The PDK used here is ASAP7 with modified .lib files: the timing, capacitance and power values were changed, while the .lef, .gds and wire RC files are unchanged. All results below are for the modified .lib, and differ from what the original PDK gives.

===== config.mk =====
export PLATFORM = asap7
export DESIGN_NAME = dmem_arbiter
export DESIGN_NICKNAME = d
export VERILOG_FILES = /design/src/rtl/dmem_pkg.sv /design/src/rtl/dmem_arbiter.sv
export SDC_FILE = /design/constraint.sdc
export NUM_CORES = 1
export LEC_CHECK = 0
export ABC_AREA = 1
export BUFFER_PORTS_ARGS = -buffer_cell BUFx2_ASAP7_75t_R
export CAP_MARGIN = 20
export CORE_ASPECT_RATIO = 1.75
export CORE_UTILIZATION = 40
export CORNER = TC
export CTS_CLUSTER_SIZE = 25
export DETAILED_ROUTE_END_ITERATION = 10
export MAX_ROUTING_LAYER = M5
export PLACE_DENSITY = 0.74
export SYNTH_ARGS = -nofsm -noshare
export SYNTH_HDL_FRONTEND = slang
export SYNTH_SLANG_ARGS = --single-unit
export TC_NLDM_LIB_FILES = /design/modified/asap7sc7p5t_AO_RVT_TT_nldm_211120.lib /design/modified/asap7sc7p5t_INVBUF_RVT_TT_nldm_220122.lib /design/modified/asap7sc7p5t_OA_RVT_TT_nldm_211120.lib /design/modified/asap7sc7p5t_SIMPLE_RVT_TT_nldm_211120.lib /design/modified/asap7sc7p5t_SEQ_RVT_TT_nldm_220123.lib

===== constraint.sdc =====
# times in ps, capacitances in fF
create_clock -name clk -period 190 [get_ports clk]
set_input_delay 19 -clock clk [delete_from_list [all_inputs] [get_ports clk]]
set_output_delay 19 -clock clk [all_outputs]
set_load 5 [all_outputs]

===== src/rtl/dmem_pkg.sv =====
// Shared definitions for the data-memory access path.
//   ADDR_W_DEF / DATA_W_DEF / STARVE_MAX_DEF : default geometry and fairness bound
//   state_t : arbiter sequencing state (IDLE, RD_WAIT)
//   owner_t : which requester owns the read that is in flight
package dmem_pkg;

    localparam int ADDR_W_DEF     = 8;
    localparam int DATA_W_DEF     = 32;
    localparam int STARVE_MAX_DEF = 4;

    typedef enum logic {
        IDLE    = 1'b0,
        RD_WAIT = 1'b1
    } state_t;

    typedef enum logic {
        OWN_CPU = 1'b0,
        OWN_DBG = 1'b1
    } owner_t;

endpackage


===== src/rtl/dmem_arbiter.sv =====
// Access controller sharing the single-port data memory between the pipeline
// Memory stage (cpu*) and the program/debug loader (dbg*).
// Ports:
//   clk, rst_n                     clock, asynchronous active-low reset
//   cpuReq/We/Addr/Wdata           Memory-stage request; fields sampled at grant
//   cpuReady                       grant (combinational)
//   cpuRvalid/cpuRdata             registered load return, one-cycle valid pulse
//   stall                          cpuReq & ~cpuReady, freezes the pipeline
//   dbgReq/We/Addr/Wdata/Ready/Rvalid/Rdata   loader side, same meaning
//   memEn/memWe/memAddr/memWdata   drive the data_sram this cycle
//   memRdata                       RAM read data, one cycle after a read
module dmem_arbiter
    import dmem_pkg::*;
#(
    parameter int ADDR_W     = ADDR_W_DEF,
    parameter int DATA_W     = DATA_W_DEF,
    parameter int STARVE_MAX = STARVE_MAX_DEF
) (
    input  logic              clk,
    input  logic              rst_n,
    input  logic              cpuReq,
    input  logic              cpuWe,
    input  logic [ADDR_W-1:0] cpuAddr,
    input  logic [DATA_W-1:0] cpuWdata,
    output logic              cpuReady,
    output logic              cpuRvalid,
    output logic [DATA_W-1:0] cpuRdata,
    output logic              stall,
    input  logic              dbgReq,
    input  logic              dbgWe,
    input  logic [ADDR_W-1:0] dbgAddr,
    input  logic [DATA_W-1:0] dbgWdata,
    output logic              dbgReady,
    output logic              dbgRvalid,
    output logic [DATA_W-1:0] dbgRdata,
    output logic              memEn,
    output logic              memWe,
    output logic [ADDR_W-1:0] memAddr,
    output logic [DATA_W-1:0] memWdata,
    input  logic [DATA_W-1:0] memRdata
);

    localparam int              CNT_W   = $clog2(STARVE_MAX + 1);
    localparam logic [CNT_W-1:0] CNT_MAX = CNT_W'(STARVE_MAX);

    state_t            r_state;
    owner_t            r_owner;
    logic [CNT_W-1:0]  r_starve_cnt;
    logic              r_cpu_rvalid;
    logic              r_dbg_rvalid;
    logic [DATA_W-1:0] r_cpu_rdata;
    logic [DATA_W-1:0] r_dbg_rdata;

    logic w_idle;
    logic w_dbg_first;
    logic w_grant_cpu;
    logic w_grant_dbg;

    // Grants are qualified with rst_n so every combinational output is 0 while
    // reset is held, even with requests asserted.
    always_comb begin
        w_idle      = rst_n && (r_state == IDLE);
        w_dbg_first = (r_starve_cnt == CNT_MAX);
        w_grant_cpu = w_idle && cpuReq && !(dbgReq && w_dbg_first);
        w_grant_dbg = w_idle && dbgReq && !w_grant_cpu;
    end

    // NOTE: every signal written in this always_comb gets a default first so no
    // latch is inferred on the cycles with no grant.
    always_comb begin
        memEn    = 1'b0;
        memWe    = 1'b0;
        memAddr  = '0;
        memWdata = '0;
        if (w_grant_cpu) begin
            memEn    = 1'b1;
            memWe    = cpuWe;
            memAddr  = cpuAddr;
            memWdata = cpuWdata;
        end else if (w_grant_dbg) begin
            memEn    = 1'b1;
            memWe    = dbgWe;
            memAddr  = dbgAddr;
            memWdata = dbgWdata;
        end
    end

    assign cpuReady  = w_grant_cpu;
    assign dbgReady  = w_grant_dbg;
    assign stall     = rst_n && cpuReq && !w_grant_cpu;
    assign cpuRvalid = r_cpu_rvalid;
    assign dbgRvalid = r_dbg_rvalid;
    assign cpuRdata  = r_cpu_rdata;
    assign dbgRdata  = r_dbg_rdata;

    // NOTE: all state is updated with non-blocking assignments so every register
    // samples pre-edge values regardless of statement order.
    always_ff @(posedge clk or negedge rst_n) begin
        if (!rst_n) begin
            r_state      <= IDLE;
            r_owner      <= OWN_CPU;
            r_starve_cnt <= '0;
            r_cpu_rvalid <= 1'b0;
            r_dbg_rvalid <= 1'b0;
            r_cpu_rdata  <= '0;
            r_dbg_rdata  <= '0;
        end else begin
            r_cpu_rvalid <= 1'b0;
            r_dbg_rvalid <= 1'b0;

            // Counts cpu grants that overtook a waiting loader; saturates so the
            // loader wins the next contended cycle.
            if (!dbgReq || w_grant_dbg) begin
                r_starve_cnt <= '0;
            end else if (w_grant_cpu && (r_starve_cnt != CNT_MAX)) begin
                r_starve_cnt <= r_starve_cnt + 1'b1;
            end

            case (r_state)
                IDLE: begin
                    if ((w_grant_cpu && !cpuWe) || (w_grant_dbg && !dbgWe)) begin
                        r_state <= RD_WAIT;
                        r_owner <= w_grant_dbg ? OWN_DBG : OWN_CPU;
                    end
                end
                RD_WAIT: begin
                    r_state <= IDLE;
                    if (r_owner == OWN_DBG) begin
                        r_dbg_rdata  <= memRdata;
                        r_dbg_rvalid <= 1'b1;
                    end else begin
                        r_cpu_rdata  <= memRdata;
                        r_cpu_rvalid <= 1'b1;
                    end
                end
                default: r_state <= IDLE;
            endcase
        end
    end

endmodule


===== asap7_excerpts/config.mk =====
# Some lines of asap7/config.mk
# A value set with ?= is a default, which the design's own settings replace.
export DONT_USE_CELLS          = *x1p*_ASAP7* *xp*_ASAP7*
export DONT_USE_CELLS          += SDF* ICG*
export MIN_ROUTING_LAYER       ?= M2
export MIN_CLK_ROUTING_LAYER   ?= M4
export MAX_ROUTING_LAYER       ?= M7

===== asap7_excerpts/tech.lef =====
# Some lines of asap7/lef/asap7_tech_1x_201209.lef
LAYER M2
  TYPE ROUTING ;
  DIRECTION HORIZONTAL ;
  WIDTH 0.018 ;
  PITCH 0.045 0.036 ;
END M2
LAYER M3
  TYPE ROUTING ;
  DIRECTION VERTICAL ;
  PITCH 0.036 ;
  WIDTH 0.018 ;
END M3
LAYER M4
  TYPE ROUTING ;
  DIRECTION HORIZONTAL ;
  PITCH 0.048 ;
  WIDTH 0.024 ;
END M4
LAYER M5
  TYPE ROUTING ;
  DIRECTION VERTICAL ;
  PITCH 0.048 ;
  WIDTH 0.024 ;
END M5
LAYER M6
  TYPE ROUTING ;
  DIRECTION HORIZONTAL ;
  PITCH 0.064 ;
  WIDTH 0.032 ;
END M6
LAYER M7
  TYPE ROUTING ;
  DIRECTION VERTICAL ;
  PITCH 0.064 ;
  WIDTH 0.032 ;
  TYPE ROUTING ;
  DIRECTION VERTICAL ;
END M7
# Some lines of asap7/lef/asap7sc7p5t_28_R_1x_220121a.lef
SITE asap7sc7p5t
  CLASS CORE ;
  SIZE 0.054 BY 0.270 ;
END asap7sc7p5t

===== asap7_excerpts/setRC.tcl =====
# Some lines of asap7/setRC.tcl
# kohm/um and fF/um, for estimates until the routed wires are extracted.
set_layer_rc -layer M2 -resistance 4.62311E-02 -capacitance 1.84542E-01
set_layer_rc -layer M3 -resistance 3.63251E-02 -capacitance 1.53955E-01
set_layer_rc -layer M4 -resistance 2.03083E-02 -capacitance 1.89434E-01
set_layer_rc -layer M5 -resistance 1.93005E-02 -capacitance 1.71593E-01
set_layer_rc -layer M6 -resistance 1.18619E-02 -capacitance 1.76146E-01
set_layer_rc -layer M7 -resistance 1.25311E-02 -capacitance 1.47030E-01
set_wire_rc -signal -resistance 3.23151E-02 -capacitance 1.73323E-01
set_wire_rc -clock -resistance 5.13971E-02 -capacitance 1.44549E-01

===== asap7_excerpts/modified/cells.lib =====
/* modified .lib (not the original values) */
/* An excerpt, not the whole library; the values are the modified ones that the flow read. It holds,
   for a selection of cell families, the type with the most instances after synthesis. Some cells of
   the worst setup path after synthesis are included. Some of that path's arcs have their delay
   table, with only the index points near the path's slews and loads. Of an arc's conditions, only
   those that set its delay on the path are kept. Further tables are examples, with their first few
   index points only. All files have the units and conditions of the first. Everything else is left
   out. */
/* /design/modified/asap7sc7p5t_AO_RVT_TT_nldm_211120.lib (modified) */
library (asap7sc7p5t_AO_RVT_TT_nldm_211120) {
  delay_model : table_lookup;
  capacitive_load_unit (1,ff);
  leakage_power_unit : "1pW";
  time_unit : "1ps";
  voltage_unit : "1V";
  nom_voltage : 0.7;
  lu_table_template (delay_template_7x7_x1) {
    variable_1 : input_net_transition;
    variable_2 : total_output_net_capacitance;
  }
  cell (AO21x1_ASAP7_75t_R) {
    area : 0.08748;
    leakage_power () {
      value : 191.706;
    }
    pin (Y) {
      direction : output;
      function : "(A1 * A2) + (B)";
      timing () {
        related_pin : "A1";
        timing_sense : positive_unate;
        timing_type : combinational;
        cell_rise (delay_template_7x7_x1) {
          index_1 ("5, 10, 20");
          index_2 ("0.72, 1.44");
          values ( \
            "13.7994, 16.5078", \
            "14.7163, 17.4234", \
            "16.4006, 19.1106" \
          );
        }
      }
    }
    pin (A1) {
      direction : input;
      capacitance : 0.67279;
    }
    pin (A2) {
      direction : input;
      capacitance : 0.689724;
    }
    pin (B) {
      direction : input;
      capacitance : 0.690592;
    }
  }
}
/* /design/modified/asap7sc7p5t_INVBUF_RVT_TT_nldm_220122.lib (modified) */
library (asap7sc7p5t_INVBUF_RVT_TT_nldm_211120) {
  lu_table_template (delay_template_7x7_x1) {
    variable_1 : input_net_transition;
    variable_2 : total_output_net_capacitance;
  }
  power_lut_template (power_template_7x7_x1) {
    variable_1 : input_transition_time;
    variable_2 : total_output_net_capacitance;
  }
  cell (BUFx2_ASAP7_75t_R) {
    area : 0.0729;
    leakage_power () {
      value : 155.526;
    }
    pin (Y) {
      direction : output;
      function : "A";
    }
    pin (A) {
      direction : input;
      capacitance : 0.641135;
    }
  }
  cell (BUFx6f_ASAP7_75t_R) {
    area : 0.1458;
    pin (Y) {
      direction : output;
      function : "A";
      timing () {
        related_pin : "A";
        timing_sense : positive_unate;
        timing_type : combinational;
        cell_rise (delay_template_7x7_x1) {
          index_1 ("40, 80");
          index_2 ("2.88, 5.76, 11.52");
          values ( \
            "20.7567, 22.8402, 26.4417", \
            "26.4661, 28.6474, 32.3116" \
          );
        }
      }
    }
    pin (A) {
      direction : input;
      capacitance : 1.44344;
    }
  }
  cell (INVx1_ASAP7_75t_R) {
    area : 0.04374;
    leakage_power () {
      value : 74.1803;
    }
    pin (Y) {
      direction : output;
      function : "!A";
      timing () {
        related_pin : "A";
        timing_sense : negative_unate;
        timing_type : combinational;
        cell_rise (delay_template_7x7_x1) {
          index_1 ("5, 10, 20");
          index_2 ("0.72, 1.44");
          values ( \
            "4.90408, 6.98729", \
            "6.17655, 8.24729", \
            "8.23117, 10.8407" \
          );
        }
      }
      internal_power () {
        related_pin : "A";
        rise_power (power_template_7x7_x1) {
          index_1 ("5, 10, 20");
          index_2 ("0.72, 1.44, 2.88");
          values ( \
            "0.193306, 0.198364, 0.201781", \
            "0.184817, 0.189588, 0.19105", \
            "0.18184, 0.184857, 0.190852" \
          );
        }
      }
    }
    pin (A) {
      direction : input;
      capacitance : 0.694319;
    }
  }
}
/* /design/modified/asap7sc7p5t_OA_RVT_TT_nldm_211120.lib (modified) */
library (asap7sc7p5t_OA_RVT_TT_nldm_211120) {
  lu_table_template (delay_template_7x7_x1) {
    variable_1 : input_net_transition;
    variable_2 : total_output_net_capacitance;
  }
  power_lut_template (power_template_7x7_x1) {
    variable_1 : input_transition_time;
    variable_2 : total_output_net_capacitance;
  }
  cell (OAI21x1_ASAP7_75t_R) {
    area : 0.11664;
    pin (Y) {
      direction : output;
      function : "(!A1 * !A2) + (!B)";
      timing () {
        related_pin : "A2";
        timing_sense : negative_unate;
        timing_type : combinational;
        cell_rise (delay_template_7x7_x1) {
          index_1 ("5, 10");
          index_2 ("5.76, 11.52, 23.04");
          values ( \
            "20.6667, 36.0491, 66.7759", \
            "21.6436, 37.0226, 67.7236" \
          );
        }
      }
    }
    pin (A1) {
      direction : input;
      capacitance : 1.14577;
    }
    pin (A2) {
      direction : input;
      capacitance : 0.981072;
    }
    pin (B) {
      direction : input;
      capacitance : 1.28821;
    }
  }
  cell (OAI22x1_ASAP7_75t_R) {
    area : 0.1458;
    leakage_power () {
      value : 270.954;
    }
    pin (Y) {
      direction : output;
      function : "(!A1 * !A2) + (!B1 * !B2)";
      timing () {
        related_pin : "A1";
        timing_sense : negative_unate;
        timing_type : combinational;
        when : "(!A2 * B1 * !B2)";
        cell_fall (delay_template_7x7_x1) {
          index_1 ("5, 10, 20");
          index_2 ("2.88, 5.76");
          values ( \
            "10.657, 16.3297", \
            "11.832, 17.4694", \
            "14.083, 19.7509" \
          );
        }
      }
      internal_power () {
        related_pin : "B2";
        when : "(!A1 * A2 * !B1)";
        rise_power (power_template_7x7_x1) {
          index_1 ("5, 10, 20");
          index_2 ("0.72, 1.44, 2.88");
          values ( \
            "0.547518, 0.548714, 0.550935", \
            "0.538851, 0.53906, 0.545033", \
            "0.53155, 0.534435, 0.538152" \
          );
        }
      }
    }
    pin (A1) {
      direction : input;
      capacitance : 1.10238;
    }
    pin (A2) {
      direction : input;
      capacitance : 1.24445;
    }
    pin (B1) {
      direction : input;
      capacitance : 1.00811;
    }
    pin (B2) {
      direction : input;
      capacitance : 1.15544;
    }
  }
}
/* /design/modified/asap7sc7p5t_SIMPLE_RVT_TT_nldm_211120.lib (modified) */
library (asap7sc7p5t_SIMPLE_RVT_TT_nldm_211120) {
  lu_table_template (delay_template_7x7_x1) {
    variable_1 : input_net_transition;
    variable_2 : total_output_net_capacitance;
  }
  cell (AND2x4_ASAP7_75t_R) {
    area : 0.1458;
    pin (Y) {
      direction : output;
      function : "(A * B)";
      timing () {
        related_pin : "A";
        timing_sense : positive_unate;
        timing_type : combinational;
        cell_fall (delay_template_7x7_x1) {
          index_1 ("5, 10, 20, 40, 80");
          index_2 ("2.88, 5.76");
          values ( \
            "13.8902, 16.109", \
            "15.1477, 17.3712", \
            "17.8196, 20.0555", \
            "22.6408, 24.8751", \
            "29.4918, 31.9642" \
          );
        }
      }
    }
    pin (A) {
      direction : input;
      capacitance : 1.0535;
    }
    pin (B) {
      direction : input;
      capacitance : 1.01601;
    }
  }
  cell (AND3x1_ASAP7_75t_R) {
    area : 0.08748;
    leakage_power () {
      value : 135.018;
    }
    pin (Y) {
      direction : output;
      function : "(A * B * C)";
    }
    pin (A) {
      direction : input;
      capacitance : 0.607448;
    }
    pin (B) {
      direction : input;
      capacitance : 0.569605;
    }
    pin (C) {
      direction : input;
      capacitance : 0.568859;
    }
  }
  cell (NAND2x1_ASAP7_75t_R) {
    area : 0.08748;
    leakage_power () {
      value : 75.7255;
    }
    pin (Y) {
      direction : output;
      function : "(!A) + (!B)";
      timing () {
        related_pin : "A";
        timing_sense : negative_unate;
        timing_type : combinational;
        cell_rise (delay_template_7x7_x1) {
          index_1 ("5, 10");
          index_2 ("0.72, 1.44");
          values ( \
            "9.85825, 12.6742", \
            "11.4879, 14.3963" \
          );
        }
      }
    }
    pin (A) {
      direction : input;
      capacitance : 1.31694;
    }
    pin (B) {
      direction : input;
      capacitance : 1.31714;
    }
  }
  cell (NOR2x1_ASAP7_75t_R) {
    area : 0.08748;
    leakage_power () {
      value : 83.7041;
    }
    pin (Y) {
      direction : output;
      function : "(!A * !B)";
      timing () {
        related_pin : "A";
        timing_sense : negative_unate;
        timing_type : combinational;
        cell_rise (delay_template_7x7_x1) {
          index_1 ("5, 10");
          index_2 ("0.72, 1.44");
          values ( \
            "6.55228, 8.53302", \
            "7.6138, 9.61018" \
          );
        }
      }
    }
    pin (A) {
      direction : input;
      capacitance : 1.29175;
    }
    pin (B) {
      direction : input;
      capacitance : 1.31216;
    }
  }
  cell (OR2x4_ASAP7_75t_R) {
    area : 0.11664;
    leakage_power () {
      value : 303.058;
    }
    pin (Y) {
      direction : output;
      function : "(A) + (B)";
      timing () {
        related_pin : "A";
        timing_sense : positive_unate;
        timing_type : combinational;
        cell_rise (delay_template_7x7_x1) {
          index_1 ("5, 10");
          index_2 ("2.88, 5.76, 11.52");
          values ( \
            "19.8393, 22.8898, 28.087", \
            "21.1833, 24.2521, 29.4433" \
          );
        }
      }
    }
    pin (A) {
      direction : input;
      capacitance : 0.753079;
    }
    pin (B) {
      direction : input;
      capacitance : 0.77473;
    }
  }
  cell (TIEHIx1_ASAP7_75t_R) {
    area : 0.04374;
    leakage_power () {
      value : 0.955748;
    }
    pin (H) {
      direction : output;
      function : "1";
    }
  }
  cell (XOR2x2_ASAP7_75t_R) {
    area : 0.16038;
    leakage_power () {
      value : 402.016;
    }
    pin (Y) {
      direction : output;
      function : "(A * !B) + (!A * B)";
      timing () {
        related_pin : "A";
        timing_sense : positive_unate;
        timing_type : combinational;
        when : "!B";
        cell_rise (delay_template_7x7_x1) {
          index_1 ("5, 10, 20");
          index_2 ("1.44, 2.88, 5.76");
          values ( \
            "19.2618, 22.5285, 28.1271", \
            "20.2705, 23.5349, 29.1334", \
            "22.1408, 25.39, 30.969" \
          );
        }
      }
    }
    pin (A) {
      direction : input;
      capacitance : 1.36284;
    }
    pin (B) {
      direction : input;
      capacitance : 1.43861;
    }
  }
}
/* /design/modified/asap7sc7p5t_SEQ_RVT_TT_nldm_220123.lib (modified) */
library (asap7sc7p5t_SEQ_RVT_TT_nldm_220123) {
  lu_table_template (delay_template_7x7) {
    variable_1 : input_net_transition;
    variable_2 : total_output_net_capacitance;
  }
  power_lut_template (passive_power_template_7x1) {
    variable_1 : input_transition_time;
  }
  cell (DFFASRHQNx1_ASAP7_75t_R) {
    area : 0.37908;
    leakage_power () {
      value : 251.043;
    }
    pin (QN) {
      direction : output;
      function : "IQN";
      timing () {
        related_pin : "CLK";
        timing_sense : non_unate;
        timing_type : rising_edge;
        cell_fall (delay_template_7x7) {
          index_1 ("5, 10");
          index_2 ("2.88, 5.76");
          values ( \
            "63.1831, 75.8066", \
            "64.8087, 77.432" \
          );
        }
      }
    }
    pin (CLK) {
      direction : input;
      capacitance : 0.476786;
      internal_power () {
        when : "(!D * !RESETN * !SETN * !QN)";
        rise_power (passive_power_template_7x1) {
          index_1 ("5, 10, 20");
          values ( \
            "0.397851, 0.393521, 0.38625" \
          );
        }
      }
    }
    pin (D) {
      direction : input;
      capacitance : 0.578529;
    }
    pin (RESETN) {
      direction : input;
      capacitance : 0.761984;
    }
    pin (SETN) {
      direction : input;
      capacitance : 1.11183;
    }
    ff (IQN,IQNN) {
      clear : "!SETN";
      clocked_on : "CLK";
      next_state : "!D";
      preset : "!RESETN";
    }
  }
}

# results with the modified .lib
# Word level (Yosys, flattened, before mapping)
# Index checks and enable logic that the tools add are counted.
totals:
  ff_bits: 71
  inputBits: 118
  output_inout_bits: 111
  word_cells: 50
classes:
  add_sub_neg: 1
  n_eq_ne: 2
  mux: 16
  bitwise: 2
  n_reduce_logical: 22
ops:
  columns: ["operator", "count"]
  rows:
  - ["32-bit 2-to-1 mux", 2]
  - ["8-bit 2-to-1 mux", 2]
  - ["1-bit logical AND", 11]
  - ["1-bit 2-to-1 mux", 9]
  - ["3-bit 2-to-1 mux", 2]
  - ["2-bit AND reduction", 3]
  - ["1-bit logical NOT", 5]
  - ["3-bit by 1-bit adder with 3-bit output (second input constant)", 1]
  - ["3-bit == test (second input constant)", 1]
  - ["3-bit inequality test (second input constant)", 1]
  - ["1-bit logical OR", 2]
  - ["1-bit NOT", 2]
  - ["1-bit one-hot mux with 2 select lines", 1]
  - ["2-bit nonzero test", 1]

# Depth between registers and ports, before layout
logic_depth:
  ltp_word: 10
  ltp_mapped: 7
  depth_no_buf: 7

# Worst setup path before layout
# OpenSTA, ideal clock, no wires.
synth_timing:
  path_type: "flip-flop to output port"
  startpoint: "register r_starve_cnt[0]"
  endpoint: "output memAddr[1]"
  t_arrival_ps: 189.2
  required_ps: 171.0
  slack_ps: -18.2
  path_stages_with_launch: 6
  n_path_buf: 1
  cell_sequence: "DFFASRHQNx1 > AND2x4 > AND2x4 > OAI21x1 > BUFx6f > OAI22x1"
synth_between:
  elab_chain_len: 8
synth_lines:
  columns: ["element", "line", "rtl"]
  rows:
  - ["start: declaration", "dmem_arbiter.sv:48", "logic [CNT_W-1:0] r_starve_cnt;"]
  - ["start signal: assignment", "dmem_arbiter.sv:116", "r_starve_cnt <= r_starve_cnt + 1'b1;"]
  - ["3-bit == test (*)", "dmem_arbiter.sv:63", "w_dbg_first = (r_starve_cnt == CNT_MAX);"]
  - ["1-bit logical AND (*)", "dmem_arbiter.sv:64", "w_grant_cpu = w_idle && cpuReq && !(dbgReq && w_dbg_first);"]
  - ["1-bit logical NOT (*)", "dmem_arbiter.sv:64", null]
  - ["1-bit logical AND (*)", "dmem_arbiter.sv:64", null]
  - ["1-bit logical NOT", "dmem_arbiter.sv:65", "w_grant_dbg = w_idle && dbgReq && !w_grant_cpu;"]
  - ["1-bit logical AND", "dmem_arbiter.sv:65", null]
  - ["8-bit 2-to-1 mux", "dmem_arbiter.sv:80", "end else if (w_grant_dbg) begin"]
  - ["8-bit 2-to-1 mux (*)", "dmem_arbiter.sv:75", "if (w_grant_cpu) begin"]
  - ["end: declaration", "dmem_arbiter.sv:38", "output logic [ADDR_W-1:0] memAddr,"]
# Mark *: on every way between the ends. The rest lies on a longest branch, timed or not.

# Final worst setup path
layout_timing:
  startpoint: "register r_starve_cnt[1]"
  endpoint: "output memWdata[3]"
layout_between:
  elab_chain_len: 8
layout_lines:
  columns: ["element", "line", "rtl"]
  rows:
  - ["3-bit == test (*)", "dmem_arbiter.sv:63", null]
  - ["1-bit logical AND (*)", "dmem_arbiter.sv:64", null]
  - ["1-bit logical NOT (*)", "dmem_arbiter.sv:64", null]
  - ["1-bit logical AND (*)", "dmem_arbiter.sv:64", null]
  - ["1-bit logical NOT", "dmem_arbiter.sv:65", null]
  - ["1-bit logical AND", "dmem_arbiter.sv:65", null]
  - ["32-bit 2-to-1 mux", "dmem_arbiter.sv:80", null]
  - ["32-bit 2-to-1 mux (*)", "dmem_arbiter.sv:75", null]
  - ["end: declaration", "dmem_arbiter.sv:39", "output logic [DATA_W-1:0] memWdata,"]
# Marks and branches as above.

# The excerpt's cells in the synthesized netlist
synth_cells_by_type:
  columns: ["cell", "count", "area_um2"]
  rows:
  - ["INVx1", 160, 6.998]
  - ["DFFASRHQNx1", 71, 26.915]
  - ["OAI22x1", 42, 6.124]
  - ["OAI21x1", 41, 4.782]
  - ["NAND2x1", 34, 2.974]
  - ["AND3x1", 33, 2.887]
  - ["AO21x1", 32, 2.799]
  - ["BUFx2", 10, 0.729]
  - ["NOR2x1", 7, 0.612]
  - ["BUFx6f", 4, 0.583]
  - ["AND2x4", 2, 0.292]
  - ["XOR2x2", 1, 0.160]
  - ["OR2x4", 1, 0.117]
  - ["TIEHIx1", 1, 0.044]
  - ["types not in the excerpt (5)", 16, 1.633]
  - ["all cells", 455, 57.649]

# Slew, load and delay along the worst setup path after synthesis
# OpenSTA, ideal clock, no wires.
synth_path_start:
  path_type: "flip-flop to output port"
  launch_clk_at_ps: 0.0
synth_arcs:
  columns: ["cell", "arc", "edge_in_out", "input_slew_ps", "load_cap_fF", "arc_delay_ps", "t_out_ps"]
  rows:
  - ["DFFASRHQNx1", "CLK->QN", "rise->fall", 0.0, 5.49, 73.0, 73.0]
  - ["AND2x4", "A->Y", "fall->fall", 51.5, 1.72, 23.7, 96.7]
  - ["AND2x4", "A->Y", "fall->fall", 6.7, 0.98, 12.9, 109.6]
  - ["OAI21x1", "A2->Y", "fall->rise", 4.8, 10.11, 32.3, 141.8]
  - ["BUFx6f", "A->Y", "rise->rise", 64.1, 10.86, 29.6, 171.4]
  - ["OAI22x1", "A1->Y", "rise->fall", 18.1, 5.00, 17.8, 189.2]
synth_path_end:
  t_arrival_ps: 189.2
  required_ps: 171.0
  slack_ps: -18.2

# results with the modified .lib
==> metrics.txt <==
CP cell instances=AND2x4, AND2x4, OAI21x1, BUFx10, OAI22x1, BUFx3; CP max FO=21; clock skew=3.608 ps; gpl congestion=0.6860; sequential power share=0.404; WP data arrival=235 ps; via count=5384; Worst-path clk slew=20 ps; leakage=0.08814 µW; crit-path max cell delay=64 ps; Sink Count=71; Placed Area=80.88 µm²; CORE AREA=141.2 µm²; Worst setup SP type=flip-flop; yosys warns=1; Die H=17.88 µm; Logic pwr share=0.450; Slew @ Worst Pin=142.0 ps; Final Hold Vio Count=1; final period utilization=1.338; DR vias/cell=5.533; Critical-path top delay cell=DFFASRHQNx1; relative slew slack=0.5562; internal power=1581 µW; hold slack=-1.023 ps; share of cells above drive strength 1=0.4527; area of the die=198.0 µm²; DRC viols=0; RSZ-0062 raised after global routing=yes; Mapped Cells=455; Starting Density=0.4082; number of buffers created by CTS=9; Final nets=970; first-pass GRT wire length=2.530 mm; port bufs=228; multi-input combinational cell area=22.21 µm²; Design Area, Final=93.28 µm²; Sequential Area=26.91 µm²; failing checks=negative hold slack, negative setup slack; total grt overflow=0; Worst EP required=171 ps; All-Layer GR Usage=0.1292; Synth Register Bits=71; Power per Cell Area=26750 nW/µm²; status=finished, violations left; synth unique cells=19; CTS Buffer Depth=2; setup tns final=-2713 ps; fin crit period=254.2 ps; clock share of power=0.146; pin count of the biggest net entering global routing=66; f_max=3933 MHz; Hold/Removal Path Class=primary input to asynchronous set/reset pin; DRT Pass-1 Iters=4; CP top delay family=flip-flops; synthesized area=57.65 µm²; CP Capture Type=primary output; fin. max-slew vios=0; CP Class=flip-flop to primary output; DRT iter0 DRCs=83; setup violators final=67; # IOs=229; # rows=58; CTS tree=built; filler instances=709; buffers and inverters on the worst path=2; commonest non-fill, non-tap cell in the layout=BUFx2; Die X=11.08 µm; DR WL/cell=1.730 µm; Detailed Route WL=1.683 mm; vias in the first global route=5501; Synth-to-Final Area Change=61.81%; n_diodes=0; final worst-path setup slack=-64.24 ps; Post-DP HPWL=1.218 mm; Max Cap Violations=0; most used cell, CP=AND2x4; Max VDD drop=7.900 mV; switching pwr=913.8 µW; commonest non-fill, non-tap cells in the layout=262 x BUFx2, 155 x INVx1, 71 x DFFASRHQNx1, 71 x TIEHIx1, 55 x BUFx3; H-tree levels=3; insertion delay of the later-clocked pin in the worst-skew pair=54 ps; register area share after synthesis=0.4669; Sw Ratio=0.3662; root buf cell=BUFx4; ANT nets after route=0; Mean Syn Cell Area=0.1267 µm²
## timing repair
action / in CTS / in global routing
setup buffers: 0 / 9
endpoints found under the hold margin: 138 / 4
resized for setup: 56 / 34
pin swaps: 1 / 2
hold buffers: 74 / 4
setup endpoints to repair: 55 / 108
cloned: 1 / 8
## power by group through the flow
stage	combinational, µW	clock [µW]	sequential [µW]
6_report	1120	365	1010
5_1_grt	1160	382	1020
4_1_cts	1090	368	1010
3_5_place_dp	1040	0	1030
3_3_place_gp	1030	0	1020
2_1_floorplan	709	0	1020
## metal layers
metal	global-route usage	vias up	wire, µm
M1	-	2095	-
M2	0.1809	2782	523
M3	0.2153	416	879
M4	0.04356	91	184
M5	0.04264	0	95
M6	-	0	0
M7	-	-	0
## per-stage QoR
| stage | setup WS (ps) | util | instances | power, µW |
|---|---|---|---|---|
| after floorplan | -18.06 | - | 525 | 1730 |
| after global placement | -4.299 | 0.5727 | 862 | 2055 |
| after detailed placement | -6.415 | 0.5727 | 862 | 2066 |
| after CTS | -61.18 | 0.6349 | 953 | 2468 |
| after global routing | -70.08 | 0.6605 | 973 | 2559 |
| final | -64.24 | 0.6605 | 973 | 2495 |
## synth_stat cells
| library cell | n | area [µm²] |
|---|---|---|
| AND2x2 | 3 | 0.2624 |
| NAND2x1 | 34 | 2.974 |
| BUFx2 | 10 | 0.7290 |
| AO21x1 | 32 | 2.799 |
| OAI21x1 | 41 | 4.782 |
| BUFx3 | 6 | 0.5249 |
| BUFx4f | 5 | 0.5832 |
| TIEHIx1 | 1 | 0.04374 |
| OR2x4 | 1 | 0.1166 |
| AND3x1 | 33 | 2.887 |
| OAI22x1 | 42 | 6.124 |
| NOR2x1 | 7 | 0.6124 |
| BUFx6f | 4 | 0.5832 |
| INVx2 | 1 | 0.05832 |
| XOR2x2 | 1 | 0.1604 |
| DFFASRHQNx1 | 71 | 26.91 |
| AND2x4 | 2 | 0.2916 |
| INVx1 | 160 | 6.998 |
| AND3x4 | 1 | 0.2041 |
## sequential cells by signal (all words and copies together), names as in the netlist
name / count
cpuRdata: 32
cpuRvalid: 1
dbgRdata: 32
dbgRvalid: 1
r_owner: 1
r_starve_cnt: 3
r_state: 1
## logic make-up (layout without fill, tap and decap cells)
group,after synthesis,after routing,synth area share
and+or+nand+nor,81,81,0.1275
other,1,71,0.0007587
AOI/OAI and AO/OA,115,115,0.2377
DFF,71,71,0.4669
buffers and inverters,186,518,0.1644
xor gates and xnor gates,1,1,0.002782
## area by class of cell
cell class,instances,area share
tie cells,71,0.03329
flip-flops and latches,71,0.2885
well taps,116,0.03626
multi-input cells,197,0.2380
repair buffers,341,0.3057
inverters,161,0.07690
clock buffers,13,0.01876
clock inverters,3,0.002501
## worst register-to-register path: stages, from the launching register on
cell,delay [ps]
DFFASRHQNx1,68
BUFx3,27
BUFx3,19
INVx4,8
BUFx6f,19
AND3x1,25
AO21x1,13
## path summary, 6_finish.rpt
check | slack [ps] | cells past startpoint | endpoint | from
worst max-delay path | -64 | 6 | memWdata[3] | r_starve_cnt[1]
worst min-delay path | -1 | 3 | cpuRdata[21] | rst_n
worst min register to register | 50 | 1 | dbgRdata[19] | dbgRdata[19]
max in group asynchronous | 136 | 3 | dbgRdata[15] | rst_n
min in group clk | 2 | 4 | cpuRdata[3] | memRdata[3]
worst max register to register | -5 | 6 | cpuRdata[7] | r_state
(Power assumes the default switching activity.)
